Note: the PDK is modified. The flow below ran on ASAP7 with modified .lib files, in which the cells' delays, pin capacitances and power were randomly rescaled. The results are therefore not those of the original ASAP7. The other PDK files (.lef, .gds, wire RC) are unchanged.

===== config.mk =====
export PLATFORM = asap7
export DESIGN_NAME = enemy_hit_reporter
export DESIGN_NICKNAME = d
export VERILOG_FILES = /design/src/rtl/hit_edge_pkg.sv /design/src/rtl/hit_edge_classifier.sv /design/src/rtl/enemy_hit_reporter.sv
export SDC_FILE = /design/constraint.sdc
export NUM_CORES = 1
export LEC_CHECK = 0
export ABC_AREA = 1
export BC_NLDM_LIB_FILES = /design/modified/asap7sc7p5t_AO_RVT_FF_nldm_211120.lib /design/modified/asap7sc7p5t_INVBUF_RVT_FF_nldm_220122.lib /design/modified/asap7sc7p5t_OA_RVT_FF_nldm_211120.lib /design/modified/asap7sc7p5t_SIMPLE_RVT_FF_nldm_211120.lib /design/modified/asap7sc7p5t_SEQ_RVT_FF_nldm_220123.lib
export BUFFER_PORTS_ARGS = -buffer_cell BUFx4_ASAP7_75t_R
export CAP_MARGIN = 10
export CORE_ASPECT_RATIO = 0.8
export CORE_MARGIN = 1
export CORE_UTILIZATION = 35
export CORNER = BC
export DETAILED_ROUTE_END_ITERATION = 8
export PLACE_DENSITY = 0.59
export SETUP_SLACK_MARGIN = 30.0
export SLEW_MARGIN = 0
export SYNTH_ARGS = -nofsm -noshare
export SYNTH_HDL_FRONTEND = slang
export SYNTH_SLANG_ARGS = --single-unit

===== constraint.sdc =====
# times in ps, capacitances in fF
create_clock -name clk -period 460 [get_ports clk]
set_clock_uncertainty 10 [all_clocks]
set_input_delay 92 -clock clk [delete_from_list [all_inputs] [get_ports clk]]
set_output_delay 92 -clock clk [all_outputs]
set_load 2 [all_outputs]

===== src/rtl/hit_edge_pkg.sv =====
// Shared edge codes, sprite defaults and reporter state encoding
// for the enemy/player hit logic.
package hit_edge_pkg;

    localparam logic [3:0] EDGE_NONE   = 4'b0000;
    localparam logic [3:0] EDGE_BOTTOM = 4'b0001;
    localparam logic [3:0] EDGE_RIGHT  = 4'b0010;
    localparam logic [3:0] EDGE_TOP    = 4'b0100;
    localparam logic [3:0] EDGE_LEFT   = 4'b1000;

    localparam int OBJECT_WIDTH_X_DEF = 32;
    localparam int OBJECT_HIGHT_Y_DEF = 32;
    localparam int EDGE_BAND_DEF      = 8;

    typedef enum logic [1:0] {
        IDLE_ST,
        ARMED_ST,
        REPORTED_ST
    } hit_state_t;

endpackage


===== src/rtl/hit_edge_classifier.sv =====
// Combinational pixel-offset to one-hot edge code classifier.
// Top/bottom bands own the corners; out-of-sprite offsets give none.
module hit_edge_classifier
    import hit_edge_pkg::*;
#(
    parameter int OBJECT_WIDTH_X = OBJECT_WIDTH_X_DEF,
    parameter int OBJECT_HIGHT_Y = OBJECT_HIGHT_Y_DEF,
    parameter int EDGE_BAND      = EDGE_BAND_DEF
) (
    input  logic signed [10:0] offsetX,
    input  logic signed [10:0] offsetY,
    output logic        [3:0]  code
);

    localparam logic signed [10:0] W_L    = 11'(OBJECT_WIDTH_X);
    localparam logic signed [10:0] H_L    = 11'(OBJECT_HIGHT_Y);
    localparam logic signed [10:0] BAND_L = 11'(EDGE_BAND);
    localparam logic signed [10:0] BOT_L  = H_L - BAND_L;
    localparam logic signed [10:0] RGT_L  = W_L - BAND_L;

    logic in_sprite;

    // Offset must lie inside the sprite rectangle to be classified.
    always_comb begin
        in_sprite = !offsetX[10] && !offsetY[10] &&
                    (offsetX < W_L) && (offsetY < H_L);
    end

    // Band priority: top, bottom, left, right, else centre.
    always_comb begin
        code = EDGE_NONE;
        if (in_sprite) begin
            if (offsetY < BAND_L)
                code = EDGE_TOP;
            else if (offsetY >= BOT_L)
                code = EDGE_BOTTOM;
            else if (offsetX < BAND_L)
                code = EDGE_LEFT;
            else if (offsetX >= RGT_L)
                code = EDGE_RIGHT;
        end
    end

endmodule


===== src/rtl/enemy_hit_reporter.sv =====
// Per-frame enemy collision reporter: one pulse and held edge code.
// Optional stats ports are enabled by ENEMY_HIT_STATS_EN.
module enemy_hit_reporter
    import hit_edge_pkg::*;
#(
    parameter int OBJECT_WIDTH_X     = OBJECT_WIDTH_X_DEF,
    parameter int OBJECT_HIGHT_Y     = OBJECT_HIGHT_Y_DEF,
    parameter int EDGE_BAND          = EDGE_BAND_DEF,
    parameter int MIN_OVERLAP_PIXELS = 2
) (
    input  logic               clk,
    input  logic               resetN,
    input  logic               startOfFrame,
    input  logic               enemyDR,
    input  logic               obstacleDR,
    input  logic signed [10:0] offsetX,
    input  logic signed [10:0] offsetY,
`ifdef ENEMY_HIT_STATS_EN
    output logic        [15:0] hit_frames,
    output logic        [3:0]  last_edge,
`endif
    output logic               collision,
    output logic        [3:0]  HitEdgeCode
);

    localparam logic [7:0] MIN_L = 8'(MIN_OVERLAP_PIXELS);

    hit_state_t state;
    logic [7:0] pix_cnt;
    logic [7:0] cnt_inc;
    logic [3:0] pix_code;
    logic       qual;
    logic       report;

    hit_edge_classifier #(
        .OBJECT_WIDTH_X (OBJECT_WIDTH_X),
        .OBJECT_HIGHT_Y (OBJECT_HIGHT_Y),
        .EDGE_BAND      (EDGE_BAND)
    ) u_classifier (
        .offsetX (offsetX),
        .offsetY (offsetY),
        .code    (pix_code)
    );

    // Qualifying pixel detect, saturating increment and report edge.
    always_comb begin
        qual    = enemyDR && obstacleDR && (pix_code != EDGE_NONE);
        cnt_inc = (pix_cnt == 8'hFF) ? pix_cnt : pix_cnt + 8'd1;
        report  = (state == ARMED_ST) && !startOfFrame &&
                  qual && (cnt_inc == MIN_L);
    end

    // Frame state machine with registered pulse and edge code.
    always_ff @(posedge clk or negedge resetN) begin
        if (!resetN) begin
            state       <= IDLE_ST;
            pix_cnt     <= 8'd0;
            collision   <= 1'b0;
            HitEdgeCode <= EDGE_NONE;
        end else begin
            unique case (state)
                IDLE_ST: begin
                    collision   <= 1'b0;
                    HitEdgeCode <= EDGE_NONE;
                    pix_cnt     <= 8'd0;
                    if (startOfFrame)
                        state <= ARMED_ST;
                end
                ARMED_ST: begin
                    if (startOfFrame) begin
                        pix_cnt     <= 8'd0;
                        collision   <= 1'b0;
                        HitEdgeCode <= EDGE_NONE;
                    end else if (qual) begin
                        pix_cnt <= cnt_inc;
                        if (report) begin
                            collision   <= 1'b1;
                            HitEdgeCode <= pix_code;
                            state       <= REPORTED_ST;
                        end
                    end
                end
                REPORTED_ST: begin
                    collision <= 1'b0;
                    if (startOfFrame) begin
                        pix_cnt     <= 8'd0;
                        HitEdgeCode <= EDGE_NONE;
                        state       <= ARMED_ST;
                    end
                end
                default: begin
                    state <= IDLE_ST;
                end
            endcase
        end
    end

`ifdef ENEMY_HIT_STATS_EN
    // Reported-frame count (saturating) and sticky last edge.
    always_ff @(posedge clk or negedge resetN) begin
        if (!resetN) begin
            hit_frames <= 16'd0;
            last_edge  <= EDGE_NONE;
        end else if (report) begin
            if (hit_frames != 16'hFFFF)
                hit_frames <= hit_frames + 16'd1;
            last_edge <= pix_code;
        end
    end
`endif

endmodule


===== asap7_excerpts/config.mk =====
# Excerpt of asap7/config.mk
# A value set with ?= is a default, which the design's own settings replace.
export DONT_USE_CELLS          = *x1p*_ASAP7* *xp*_ASAP7*
export DONT_USE_CELLS          += SDF* ICG*
export IO_PLACER_H             ?= M4
export IO_PLACER_V             ?= M5
export PLACE_DENSITY ?= 0.60
export MIN_ROUTING_LAYER       ?= M2
export MIN_CLK_ROUTING_LAYER   ?= M4
export MAX_ROUTING_LAYER       ?= M7

===== asap7_excerpts/tech.lef =====
# Excerpt of asap7/lef/asap7_tech_1x_201209.lef
LAYER M2
  TYPE ROUTING ;
  DIRECTION HORIZONTAL ;
  WIDTH 0.018 ;
  PITCH 0.045 0.036 ;
END M2
LAYER M3
  TYPE ROUTING ;
  DIRECTION VERTICAL ;
  PITCH 0.036 ;
  WIDTH 0.018 ;
END M3
LAYER M4
  TYPE ROUTING ;
  DIRECTION HORIZONTAL ;
  PITCH 0.048 ;
  WIDTH 0.024 ;
END M4
LAYER M5
  TYPE ROUTING ;
  DIRECTION VERTICAL ;
  PITCH 0.048 ;
  WIDTH 0.024 ;
END M5
LAYER M6
  TYPE ROUTING ;
  DIRECTION HORIZONTAL ;
  PITCH 0.064 ;
  WIDTH 0.032 ;
END M6
LAYER M7
  TYPE ROUTING ;
  DIRECTION VERTICAL ;
  PITCH 0.064 ;
  WIDTH 0.032 ;
  TYPE ROUTING ;
  DIRECTION VERTICAL ;
END M7
# Excerpt of asap7/lef/asap7sc7p5t_28_R_1x_220121a.lef
SITE asap7sc7p5t
  CLASS CORE ;
  SIZE 0.054 BY 0.270 ;
END asap7sc7p5t

===== asap7_excerpts/setRC.tcl =====
# Excerpt of asap7/setRC.tcl
# Resistance in kohm and capacitance in fF, per um of wire. Final timing uses extracted values instead.
set_layer_rc -layer M2 -resistance 4.62311E-02 -capacitance 1.84542E-01
set_layer_rc -layer M3 -resistance 3.63251E-02 -capacitance 1.53955E-01
set_layer_rc -layer M4 -resistance 2.03083E-02 -capacitance 1.89434E-01
set_layer_rc -layer M5 -resistance 1.93005E-02 -capacitance 1.71593E-01
set_layer_rc -layer M6 -resistance 1.18619E-02 -capacitance 1.76146E-01
set_layer_rc -layer M7 -resistance 1.25311E-02 -capacitance 1.47030E-01
set_wire_rc -signal -resistance 3.23151E-02 -capacitance 1.73323E-01
set_wire_rc -clock -resistance 5.13971E-02 -capacitance 1.44549E-01

===== asap7_excerpts/modified/cells.lib =====
/* modified .lib: these are not the original PDK's values */
/* Excerpt of the modified library that the flow read. It holds, for a selection of cell families,
   the type with the most total area after synthesis. Some cells of the worst setup path after
   synthesis are included. Some of that path's arcs have their delay table, with only the index
   points near the path's slews and loads. Where several tables fit an arc's edges, the slowest sets
   its delay; tables that set no delay on this path are left out. The other tables are samples, cut
   to their first index points. All files have the units and conditions of the first. Everything
   else is left out. */
/* /design/modified/asap7sc7p5t_AO_RVT_FF_nldm_211120.lib (modified) */
library (asap7sc7p5t_AO_RVT_FF_nldm_211120) {
  delay_model : table_lookup;
  capacitive_load_unit (1,ff);
  leakage_power_unit : "1pW";
  time_unit : "1ps";
  voltage_unit : "1V";
  input_threshold_pct_fall : 50;
  input_threshold_pct_rise : 50;
  nom_voltage : 0.77;
  output_threshold_pct_fall : 50;
  output_threshold_pct_rise : 50;
  slew_lower_threshold_pct_fall : 10;
  slew_lower_threshold_pct_rise : 10;
  slew_upper_threshold_pct_fall : 90;
  slew_upper_threshold_pct_rise : 90;
  lu_table_template (delay_template_7x7_x1) {
    variable_1 : input_net_transition;
    variable_2 : total_output_net_capacitance;
  }
  power_lut_template (power_template_7x7_x1) {
    variable_1 : input_transition_time;
    variable_2 : total_output_net_capacitance;
  }
  cell (AOI21x1_ASAP7_75t_R) {
    area : 0.11664;
    leakage_power () {
      value : 121.997;
    }
    pin (Y) {
      direction : output;
      function : "(!A1 * !B) + (!A2 * !B)";
      timing () {
        related_pin : "A2";
        timing_sense : negative_unate;
        timing_type : combinational;
        cell_fall (delay_template_7x7_x1) {
          index_1 ("5, 10, 20");
          index_2 ("2.88, 5.76");
          values ( \
            "18.2931, 28.4011", \
            "20.0424, 30.1497", \
            "23.2888, 33.7176" \
          );
        }
      }
      timing () {
        related_pin : "B";
        timing_sense : negative_unate;
        timing_type : combinational;
        when : "(A1 * !A2)";
        cell_rise (delay_template_7x7_x1) {
          index_1 ("10, 20");
          index_2 ("0.36, 0.72");
          values ( \
            "14.0876, 15.828", \
            "17.7046, 20.0275" \
          );
        }
      }
      internal_power () {
        related_pin : "B";
        when : "(!A1 * !A2)";
        rise_power (power_template_7x7_x1) {
          index_1 ("5, 10, 20");
          index_2 ("0.36, 0.72");
          values ( \
            "0.545664, 0.553698", \
            "0.536481, 0.540938", \
            "0.543613, 0.545207" \
          );
        }
      }
    }
    pin (A1) {
      direction : input;
      capacitance : 0.979434;
      rise_capacitance : 0.966391;
      fall_capacitance : 0.979434;
    }
    pin (A2) {
      direction : input;
      capacitance : 0.860918;
      rise_capacitance : 0.860184;
      fall_capacitance : 0.860918;
    }
    pin (B) {
      direction : input;
      capacitance : 0.98088;
      rise_capacitance : 0.98088;
      fall_capacitance : 0.978913;
    }
  }
}
/* /design/modified/asap7sc7p5t_INVBUF_RVT_FF_nldm_220122.lib (modified) */
library (asap7sc7p5t_INVBUF_RVT_FF_nldm_211120) {
  lu_table_template (delay_template_7x7_x1) {
    variable_1 : input_net_transition;
    variable_2 : total_output_net_capacitance;
  }
  cell (BUFx2_ASAP7_75t_R) {
    area : 0.0729;
    leakage_power () {
      value : 99.1556;
    }
    pin (Y) {
      direction : output;
      function : "A";
    }
    pin (A) {
      direction : input;
      capacitance : 0.68668;
      rise_capacitance : 0.68668;
      fall_capacitance : 0.68628;
    }
  }
  cell (BUFx6f_ASAP7_75t_R) {
    area : 0.1458;
    pin (Y) {
      direction : output;
      function : "A";
      timing () {
        related_pin : "A";
        timing_sense : positive_unate;
        timing_type : combinational;
        cell_rise (delay_template_7x7_x1) {
          index_1 ("20, 40, 80");
          index_2 ("5.76, 11.52");
          values ( \
            "22.4401, 26.3006", \
            "27.088, 31.0452", \
            "33.1713, 37.2607" \
          );
        }
      }
    }
    pin (A) {
      direction : input;
      capacitance : 1.58646;
      rise_capacitance : 1.58646;
      fall_capacitance : 1.58225;
    }
  }
  cell (INVx1_ASAP7_75t_R) {
    area : 0.04374;
    leakage_power () {
      value : 34.5732;
    }
    pin (Y) {
      direction : output;
      function : "!A";
      timing () {
        related_pin : "A";
        timing_sense : negative_unate;
        timing_type : combinational;
        cell_rise (delay_template_7x7_x1) {
          index_1 ("5, 10, 20");
          index_2 ("0.72, 1.44");
          values ( \
            "6.12619, 8.45559", \
            "7.86955, 10.4392", \
            "10.3367, 13.75" \
          );
        }
      }
    }
    pin (A) {
      direction : input;
      capacitance : 0.587996;
      rise_capacitance : 0.587963;
      fall_capacitance : 0.587996;
    }
  }
}
/* /design/modified/asap7sc7p5t_OA_RVT_FF_nldm_211120.lib (modified) */
library (asap7sc7p5t_OA_RVT_FF_nldm_211120) {
  lu_table_template (delay_template_7x7_x1) {
    variable_1 : input_net_transition;
    variable_2 : total_output_net_capacitance;
  }
  cell (OAI21x1_ASAP7_75t_R) {
    area : 0.11664;
    leakage_power () {
      value : 93.4061;
    }
    pin (Y) {
      direction : output;
      function : "(!A1 * !A2) + (!B)";
      timing () {
        related_pin : "A2";
        timing_sense : negative_unate;
        timing_type : combinational;
        cell_rise (delay_template_7x7_x1) {
          index_1 ("40, 80, 160");
          index_2 ("0.72, 1.44, 2.88");
          values ( \
            "24.2834, 29.1449, 37.6495", \
            "31.5261, 37.5481, 48.041", \
            "42.7378, 50.3188, 63.2982" \
          );
        }
      }
    }
    pin (A1) {
      direction : input;
      capacitance : 1.27639;
      rise_capacitance : 1.27639;
      fall_capacitance : 1.26167;
    }
    pin (A2) {
      direction : input;
      capacitance : 1.11129;
      rise_capacitance : 1.10994;
      fall_capacitance : 1.11129;
    }
    pin (B) {
      direction : input;
      capacitance : 1.42026;
      rise_capacitance : 1.41962;
      fall_capacitance : 1.42026;
    }
  }
}
/* /design/modified/asap7sc7p5t_SIMPLE_RVT_FF_nldm_211120.lib (modified) */
library (asap7sc7p5t_SIMPLE_RVT_FF_nldm_250407) {
  lu_table_template (delay_template_7x7) {
    variable_1 : input_net_transition;
    variable_2 : total_output_net_capacitance;
  }
  power_lut_template (power_template_7x7) {
    variable_1 : input_transition_time;
    variable_2 : total_output_net_capacitance;
  }
  cell (AND3x1_ASAP7_75t_R) {
    area : 0.08748;
    cell_leakage_power : 54.81;
    leakage_power () {
      value : 54.81;
    }
    pin (Y) {
      direction : output;
      function : "(A * B * C)";
    }
    pin (A) {
      direction : input;
      capacitance : 0.542257;
      rise_capacitance : 0.54151;
      fall_capacitance : 0.542257;
    }
    pin (B) {
      direction : input;
      capacitance : 0.508331;
      rise_capacitance : 0.508331;
      fall_capacitance : 0.499059;
    }
    pin (C) {
      direction : input;
      capacitance : 0.535696;
      rise_capacitance : 0.535696;
      fall_capacitance : 0.525787;
    }
  }
  cell (AND3x4_ASAP7_75t_R) {
    area : 0.20412;
    pin (Y) {
      direction : output;
      function : "(A * B * C)";
      timing () {
        related_pin : "B";
        timing_sense : positive_unate;
        timing_type : combinational;
        cell_fall (delay_template_7x7) {
          index_1 ("10, 20, 40");
          index_2 ("2.88, 5.76");
          values ( \
            "26.8232, 30.1145", \
            "31.2996, 34.582", \
            "39.3041, 42.6674" \
          );
        }
      }
    }
    pin (A) {
      direction : input;
      capacitance : 0.900766;
      rise_capacitance : 0.899081;
      fall_capacitance : 0.900766;
    }
    pin (B) {
      direction : input;
      capacitance : 0.863789;
      rise_capacitance : 0.863789;
      fall_capacitance : 0.836997;
    }
    pin (C) {
      direction : input;
      capacitance : 0.893238;
      rise_capacitance : 0.893238;
      fall_capacitance : 0.865524;
    }
  }
  cell (NAND2x1_ASAP7_75t_R) {
    area : 0.08748;
    cell_leakage_power : 71.5623;
    leakage_power () {
      value : 71.5623;
    }
    pin (Y) {
      direction : output;
      function : "(!A) + (!B)";
      timing () {
        related_pin : "A";
        timing_sense : negative_unate;
        timing_type : combinational;
        cell_rise (delay_template_7x7) {
          index_1 ("5, 10, 20");
          index_2 ("0.72, 1.44, 2.88");
          values ( \
            "16.1303, 20.295, 28.3905", \
            "19.5395, 23.7291, 31.8797", \
            "25.5721, 30.5571, 39.0291" \
          );
        }
      }
    }
    pin (A) {
      direction : input;
      capacitance : 1.01424;
      rise_capacitance : 1.01424;
      fall_capacitance : 0.982591;
    }
    pin (B) {
      direction : input;
      capacitance : 1.01572;
      rise_capacitance : 1.0142;
      fall_capacitance : 1.01572;
    }
  }
  cell (NOR2x1_ASAP7_75t_R) {
    area : 0.08748;
    cell_leakage_power : 47.2491;
    leakage_power () {
      value : 47.2491;
    }
    pin (Y) {
      direction : output;
      function : "(!A * !B)";
      timing () {
        related_pin : "A";
        timing_sense : negative_unate;
        timing_type : combinational;
        cell_fall (delay_template_7x7) {
          index_1 ("5, 10, 20");
          index_2 ("0.72, 1.44, 2.88");
          values ( \
            "12.1218, 15.2266, 21.2183", \
            "14.7458, 17.8813, 23.9086", \
            "18.7372, 22.7119, 29.378" \
          );
        }
      }
      timing () {
        related_pin : "B";
        timing_sense : negative_unate;
        timing_type : combinational;
        cell_rise (delay_template_7x7) {
          index_1 ("5, 10, 20");
          index_2 ("0.72, 1.44, 2.88");
          values ( \
            "10.3931, 13.8076, 20.393", \
            "12.7903, 16.4084, 23.0475", \
            "15.8666, 20.7103, 28.481" \
          );
        }
      }
      internal_power () {
        related_pin : "B";
        rise_power (power_template_7x7) {
          index_1 ("5, 10");
          index_2 ("0.72, 1.44");
          values ( \
            "0.670194, 0.685682", \
            "0.652973, 0.665818" \
          );
        }
      }
    }
    pin (A) {
      direction : input;
      capacitance : 1.19838;
      rise_capacitance : 1.15803;
      fall_capacitance : 1.19838;
    }
    pin (B) {
      direction : input;
      capacitance : 1.21461;
      rise_capacitance : 1.21461;
      fall_capacitance : 1.21245;
    }
  }
  cell (OR2x6_ASAP7_75t_R) {
    area : 0.17496;
    cell_leakage_power : 208.16;
    leakage_power () {
      value : 208.16;
    }
    pin (Y) {
      direction : output;
      function : "(A) + (B)";
      timing () {
        related_pin : "A";
        timing_sense : positive_unate;
        timing_type : combinational;
        cell_rise (delay_template_7x7) {
          index_1 ("5, 10");
          index_2 ("2.88, 5.76, 11.52");
          values ( \
            "20.1985, 22.7764, 27.1065", \
            "22.3177, 24.8899, 29.225" \
          );
        }
      }
    }
    pin (A) {
      direction : input;
      capacitance : 1.30216;
      rise_capacitance : 1.30216;
      fall_capacitance : 1.3011;
    }
    pin (B) {
      direction : input;
      capacitance : 1.29661;
      rise_capacitance : 1.26754;
      fall_capacitance : 1.29661;
    }
  }
  cell (TIEHIx1_ASAP7_75t_R) {
    area : 0.04374;
    cell_leakage_power : 0.67458;
    leakage_power () {
      value : 0.67458;
    }
    pin (H) {
      direction : output;
      function : "1";
    }
  }
  cell (XOR2x2_ASAP7_75t_R) {
    area : 0.16038;
    cell_leakage_power : 121.444;
    leakage_power () {
      value : 121.444;
    }
    pin (Y) {
      direction : output;
      function : "(A * !B) + (!A * B)";
      timing () {
        related_pin : "A";
        timing_sense : non_unate;
        timing_type : combinational;
        cell_rise (delay_template_7x7) {
          index_1 ("5, 10");
          index_2 ("1.44, 2.88");
          values ( \
            "25.1139, 27.9245", \
            "26.7091, 29.5243" \
          );
        }
      }
    }
    pin (A) {
      direction : input;
      capacitance : 1.20495;
      rise_capacitance : 1.11165;
      fall_capacitance : 1.20495;
    }
    pin (B) {
      direction : input;
      capacitance : 1.30891;
      rise_capacitance : 1.30891;
      fall_capacitance : 1.30099;
    }
  }
}
/* /design/modified/asap7sc7p5t_SEQ_RVT_FF_nldm_220123.lib (modified) */
library (asap7sc7p5t_SEQ_RVT_FF_nldm_220123) {
  lu_table_template (delay_template_7x7) {
    variable_1 : input_net_transition;
    variable_2 : total_output_net_capacitance;
  }
  power_lut_template (passive_power_template_7x1) {
    variable_1 : input_transition_time;
  }
  cell (DFFASRHQNx1_ASAP7_75t_R) {
    area : 0.37908;
    leakage_power () {
      value : 224.992;
    }
    pin (QN) {
      direction : output;
      function : "IQN";
      timing () {
        related_pin : "CLK";
        timing_sense : non_unate;
        timing_type : rising_edge;
        cell_rise (delay_template_7x7) {
          index_1 ("5, 10, 20");
          index_2 ("0.72, 1.44");
          values ( \
            "39.53, 43.3091", \
            "41.1511, 44.9411", \
            "44.0485, 47.8388" \
          );
        }
      }
    }
    pin (CLK) {
      direction : input;
      capacitance : 0.483026;
      rise_capacitance : 0.483026;
      fall_capacitance : 0.48284;
      internal_power () {
        when : "(!D * !RESETN * !SETN * !QN)";
        rise_power (passive_power_template_7x1) {
          index_1 ("5, 10, 20");
          values ( \
            "0.324465, 0.31977, 0.315223" \
          );
        }
      }
    }
    pin (D) {
      direction : input;
      capacitance : 0.598492;
      rise_capacitance : 0.598492;
      fall_capacitance : 0.595691;
    }
    pin (RESETN) {
      direction : input;
      capacitance : 0.770793;
      rise_capacitance : 0.770793;
      fall_capacitance : 0.768291;
    }
    pin (SETN) {
      direction : input;
      capacitance : 1.11788;
      rise_capacitance : 1.11563;
      fall_capacitance : 1.11788;
    }
    ff (IQN,IQNN) {
      clear : "!SETN";
      clocked_on : "CLK";
      next_state : "!D";
      preset : "!RESETN";
    }
  }
}

# results with the modified .lib
## After elaboration in Yosys (flattened, before gate mapping)

Index checks and enable logic that the tools add are counted.

| word-level totals | value |
|---|---|
| flip-flop bits (word level) | 15 |
| word-level logic and storage cells | 66 |

| cells by class | value |
|---|---|
| $add $sub $neg | 1 |
| equal/unequal tests | 11 |
| reductions and logical operators | 20 |
| $lt $le $gt $ge | 6 |
| muxes and demuxes | 24 |

Operator list:

| kind | number |
|---|---|
| 4-bit 2-to-1 mux | 8 |
| 8-bit 2-to-1 mux | 4 |
| 8-bit one-hot mux with 3 select lines | 1 |
| 11-bit by 6-bit greater-or-equal comparator with 1-bit output (second input constant) | 2 |
| 11-bit by 5-bit < comparator with 1-bit output (second input constant) | 2 |
| 11-bit by 7-bit < comparator with 1-bit output (second input constant) | 2 |
| 4-bit one-hot mux with 3 select lines | 1 |
| 2-bit 2-to-1 mux | 5 |
| 8-bit by 1-bit adder with 8-bit output (second input constant) | 1 |
| 8-bit by 2-bit equality test with 1-bit output (second input constant) | 1 |
| 8-bit equality test (second input constant) | 1 |
| 1-bit logical AND | 8 |
| 2-bit != test (second input constant) | 4 |
| 4-bit AND reduction | 2 |
| 3-bit != test (second input constant) | 2 |
| 3-bit AND reduction | 2 |
| 2-bit one-hot mux with 2 select lines | 1 |
| 4-bit nonzero test | 1 |
| 1-bit logical NOT | 3 |
| 1-bit 2-to-1 mux | 3 |
| 3-bit nonzero test | 1 |
| 2-bit by 1-bit equality test with 1-bit output (second input constant) | 1 |
| 2-bit equality test (second input constant) | 1 |
| 2-bit logical NOT | 1 |
| other kinds (4) | 4 |

## Depth between registers and ports, before layout

| logic depth | value |
|---|---|
| depth after elaboration | 14 |
| gate-level depth with buffers | 12 |
| depth with buffers taken out | 12 |

## Modules after synthesis

Synthesis repeated with hierarchy kept, for this count alone.

| second synthesis, totals | value |
|---|---|
| cell total of the unflattened synthesis | 147 |
| area total of the unflattened synthesis | 18.006 sq um |

By module, submodules not included:

| module | area each (sq um) | cells an instance | instances |
|---|---|---|---|
| enemy_hit_reporter | 15.280 | 115 | 1 |
| hit_edge_classifier | 2.726 | 32 | 1 |

## Worst setup path after synthesis

No wires, ideal clock.

| timing | value |
|---|---|
| path kind | input -> register |
| start | input port offsetY[8] |
| end | register pix_cnt[2] |
| slack | 99.4 ps |
| data required time | 432.6 ps |
| stages on the path | 10 |
| data arrival time | 333.2 ps |
| cells stage by stage | NOR2x1 AND3x4 AND3x4 AND2x2 NOR2x1 AOI21x1 OAI21x1 BUFx6f NOR2x1 AOI21x1 |

| between the ends | value |
|---|---|
| longest elaborated chain between the ends | 8 |
| elaborated cells on any way between the ends | 11 |

RTL lines:

| item | RTL line | source |
|---|---|---|
| from (decl) | enemy_hit_reporter.sv:17 | `input logic signed [10:0] offsetY,` |
| 11-bit by 6-bit greater-or-equal comparator with 1-bit output | hit_edge_classifier.sv:35 | `else if (offsetY >= BOT_L)` |
| 4-bit 2-to-1 mux | hit_edge_classifier.sv:35 |  |
| 4-bit 2-to-1 mux | hit_edge_classifier.sv:33 | `if (offsetY < BAND_L)` |
| 4-bit 2-to-1 mux * | hit_edge_classifier.sv:32 | `if (in_sprite) begin` |
| 4-bit nonzero test * | enemy_hit_reporter.sv:47 | `qual = enemyDR && obstacleDR && (pix_code != EDGE_NONE);` |
| 1-bit logical AND * | enemy_hit_reporter.sv:47 |  |
| 3-bit != test (no source line) * | -- |  |
| 3-bit AND reduction (no source line) * | -- |  |
| to (signal assigned) | enemy_hit_reporter.sv:75 | `pix_cnt <= cnt_inc;` |
| to (decl) | enemy_hit_reporter.sv:29 | `logic [7:0] pix_cnt;` |

Mark *: on every way between the ends. The rest lies on a longest branch, timed or not.
A chain may end at the register's enable or synchronous reset.

## Worst setup path after layout

| timing | value |
|---|---|
| start | input port offsetY[5] |
| end | register pix_cnt[2] |

The elaborated chain is that of the path after synthesis.

## The excerpt's cells in the synthesized netlist

Cells by type:

| cell type | number | area (sq um) |
|---|---|---|
| DFFASRHQNx1 | 15 | 5.686 |
| NOR2x1 | 19 | 1.662 |
| AOI21x1 | 14 | 1.633 |
| INVx1 | 36 | 1.575 |
| AND3x1 | 15 | 1.312 |
| NAND2x1 | 8 | 0.700 |
| AND3x4 | 3 | 0.612 |
| OAI21x1 | 3 | 0.350 |
| XOR2x2 | 2 | 0.321 |
| OR2x6 | 1 | 0.175 |
| BUFx2 | 2 | 0.146 |
| BUFx6f | 1 | 0.146 |
| TIEHIx1 | 1 | 0.044 |
| types not in the excerpt (13) | 37 | 3.791 |
| all cells | 157 | 18.152 |

## Slew, load and delay along the worst setup path after synthesis

No wires, ideal clock.

| start of the path | value |
|---|---|
| path kind | input -> register |
| input arrival | 92.0 ps |

Arcs:

| cell type | pins | transitions | input slew (ps) | fanout | output load (fF) | cell delay (ps) |
|---|---|---|---|---|---|---|
| NOR2x1 | A to Y | rise to fall | 0.0 | 1 | 0.87 | 10.1 |
| AND3x4 | C to Y | fall to fall | 13.5 | 3 | 3.79 | 31.4 |
| AND3x4 | B to Y | fall to fall | 13.1 | 5 | 2.56 | 27.9 |
| AND2x2 | A to Y | fall to fall | 11.2 | 1 | 1.21 | 21.8 |
| NOR2x1 | B to Y | fall to rise | 9.4 | 1 | 0.86 | 13.2 |
| AOI21x1 | A2 to Y | rise to fall | 19.5 | 8 | 5.30 | 31.8 |
| OAI21x1 | A2 to Y | fall to rise | 50.4 | 2 | 2.60 | 38.6 |
| BUFx6f | A to Y | rise to rise | 49.9 | 10 | 9.17 | 31.0 |
| NOR2x1 | B to Y | rise to fall | 18.1 | 1 | 0.98 | 16.3 |
| AOI21x1 | B to Y | fall to rise | 19.8 | 1 | 0.60 | 19.1 |

| end of the path | value |
|---|---|
| data arrival time | 333.2 ps |
| data required time | 432.6 ps |
| slack | 99.4 ps |

# results with the modified .lib
==> results.json <==
{
  "status": "finished, final reports clean",
  "async_reset_ff_frac": 1.00,
  "cts.repair.resized": 0,
  "worstSetupPathType": "in -> reg",
  "tns_ps": 0,
  "layout_min_cycle_time_ps": 349,
  "grt_util_m4": 0.0189,
  "setup_violations": 0,
  "worst_pin_slew_ps": 67.5,
  "maxSlewHeadroom": 0.789,
  "timing.hold.ws_ps": 41.7,
  "yosysWarnings": 1,
  "power_frac_seq": 0.336,
  "peakVddDrop_uv": 1730,
  "synth_commonest_cells": "36 x INVx1, 19 x NOR2x1, 15 x AND3x1, 15 x DFFASRHQNx1, 14 x AOI21x1",
  "cts_buffers": 3,
  "synthFlopType": "DFFASRHQNx1",
  "rr_worst_depth": 10,
  "fin_nets": 229,
  "reg2reg_from": "pix_cnt[0]",
  "critical_path.startpoint_type": "primary input",
  "cts_sinks": 15,
  "maxCapViolCount": 0,
  "port_buffers": 25,
  "groute.usage.overall": 0.0502,
  "rows": 23,
  "post_drt_wl_per_cell_um": 1.30,
  "cts_tree": "done",
  "final_cells": 247,
  "die-area_um2": 84.8,
  "pwr-share-clk": 0.355,
  "vias_per_cell": 5.58,
  "r2r_slack_ps": 124,
  "drt-pass1-iter-count": 2,
  "dp.cells": 243,
  "cp.arrival_ps": 368,
  "grt_use_m3": 0.0943,
  "synth_seq_cells": 15,
  "drc_errors": 0,
  "diodes": 0,
  "netlist_area_um2": 18.2,
  "grt_pass1_wl_um": 549,
  "ys_seq_area_frac": 0.313,
  "startpoint": "offsetY[5]",
  "path_cells": "BUFx4, NOR2x1, AND3x4, AND3x4, AND2x2, NOR2x1, AOI21x1, OAI21x1, BUFx3, NOR2x1, AOI21x1",
  "fp.dieH_um": 8.44,
  "critical_path.slowest_cell": "OAI21x1",
  "rsz0062_at_grt": "false",
  "pwr_density_cell_nw_per_um2": 4500,
  "nFillCells": 261,
  "avgSynthCellArea_um2": 0.116,
  "core_um2": 49.6,
  "busiest_layer": "M2",
  "io_pins": 32,
  "grt_max_degree": 16,
  "area_growth_pct": 27.1,
  "synth_most_common_cell": "INVx1",
  "p_leak_nw": 13.5,
  "post-dp-hpwl_um": 277,
  "htreeDepth": 1,
  "cts_root_buf": "BUFx2",
  "yosysTopAreaCell": "DFFASRHQNx1",
  "path_max_fanout": 7,
  "timing.final.hold_violations": 0,
  "p_switching_mw": 0.0327,
  "post-cts-setup-buffers": 0,
  "synth_area_leaders": "DFFASRHQNx1 31%, NOR2x1 9.2%, AOI21x1 9.0%",
  "required_ps": 479,
  "clock_path_buffers": 2,
  "path_clk_slew_ps": 27,
  "initial_utilization": 0.366,
  "r2r_end": "HitEdgeCode[0]",
  "die_x_um": 10.1,
  "grt_pass1_vias": 1288,
  "period_share": 0.758,
  "synth.distinct_cells": 26,
  "max_freq_mhz": 2870,
  "final_util": 0.465,
  "synth_top_area_frac": 0.313,
  "grt.overflow.total": 0,
  "slowest_delay_ps": 41,
  "wirelength_um": 321,
  "drt_first_iter_violations": 19,
  "drv_slew": 0,
  "cts_hold_buf": 0,
  "combPwrFrac": 0.309,
  "insertion_delay_ps": 44,
  "cp_common_cell": "NOR2x1",
  "place.gp.congestion": 0.501,
  "ant_nets": 0,
  "p_int_mw": 0.0711,
  "routed-via-count": 1379,
  "use_m2": 0.111,
  "cp-end-kind": "register",
  "hp-class": "in -> async",
  "syn_inst": 157,
  "drive_gt1_frac": 0.294,
  "switching_share": 0.315
}
[metrics by stage]
stage          power, mW  instance area, um^2  setup slack [ps]
2_1_floorplan     0.0557                 18.8              99.4
3_3_place_gp      0.0679                 22.7              66.4
3_5_place_dp      0.0682                 22.7              64.0
4_1_cts            0.105                 23.1               111
5_1_grt            0.108                 23.1              99.2
6_report           0.104                 23.1               111
[state kept, by name, indices dropped and copies added (netlist names)]
name / flops
collision: 1
pix_cnt: 8
state: 2
HitEdgeCode: 4
[worst max path at each step]
stage	to	slack (ps)
final	pix_cnt[2]	111
after global routing	pix_cnt[2]	99
after CTS	pix_cnt[2]	111
after detailed placement	pix_cnt[2]	64
after global placement	pix_cnt[2]	66
after floorplan	pix_cnt[2]	99
[worst max-delay path, delay by kind of cell]
kind,cells,cell delay [ps]
AND/OR/NAND/NOR,6,132
buffers and inverters,2,59
AO/OA/AOI/OAI,3,81
[logic make-up after synthesis]
group / synth area share
flops: 0.313
other cells: 0.00241
simple gates: 0.386
buf+inv: 0.106
compound gates: 0.174
xor+xnor: 0.0177
[cell type report]
class | instances | area, um^2 | share of cell area
Clock buffer | 4 | 0.365 | 0.0158
Inverter | 37 | 1.63 | 0.0708
Multi-Input combinational cell | 101 | 10.5 | 0.455
Sequential cell | 15 | 5.69 | 0.246
Tap cell | 46 | 1.34 | 0.0581
Tie cell | 15 | 0.656 | 0.0284
Timing Repair Buffer | 29 | 2.90 | 0.126
[cells in the final DEF, fill, tap and decap left out, drive strengths merged]
cell type   n
INV        37
BUF        33
NOR2       19
AND3       19
DFFASRHQN  15
TIEHI      15
AOI21      14
NAND2      10
AND4       10
AO21        9
AND2        8
OAI21       3
XOR2        2
OR2         2
OA21        1
OAI22       1
NOR3        1
AND5        1
OA22        1
[per-layer routing]
layer / part of all wire / wire length (um)
M7: 0 / 0
M6: 0 / 0
M5: 0.062 / 20
M4: 0.075 / 24
M3: 0.47 / 150
M2: 0.39 / 125
[power by group through the flow]
stage / Combinational, mW / Clock (mW) / Sequential, mW
after global routing: 0.0337 / 0.0390 / 0.0350
after detailed placement: 0.0322 / 0 / 0.0360
after CTS: 0.0323 / 0.0379 / 0.0350
final: 0.0321 / 0.0368 / 0.0349
after floorplan: 0.0199 / 0 / 0.0358
after global placement: 0.0320 / 0 / 0.0359
No activity file was read; power rests on OpenSTA's default activity.
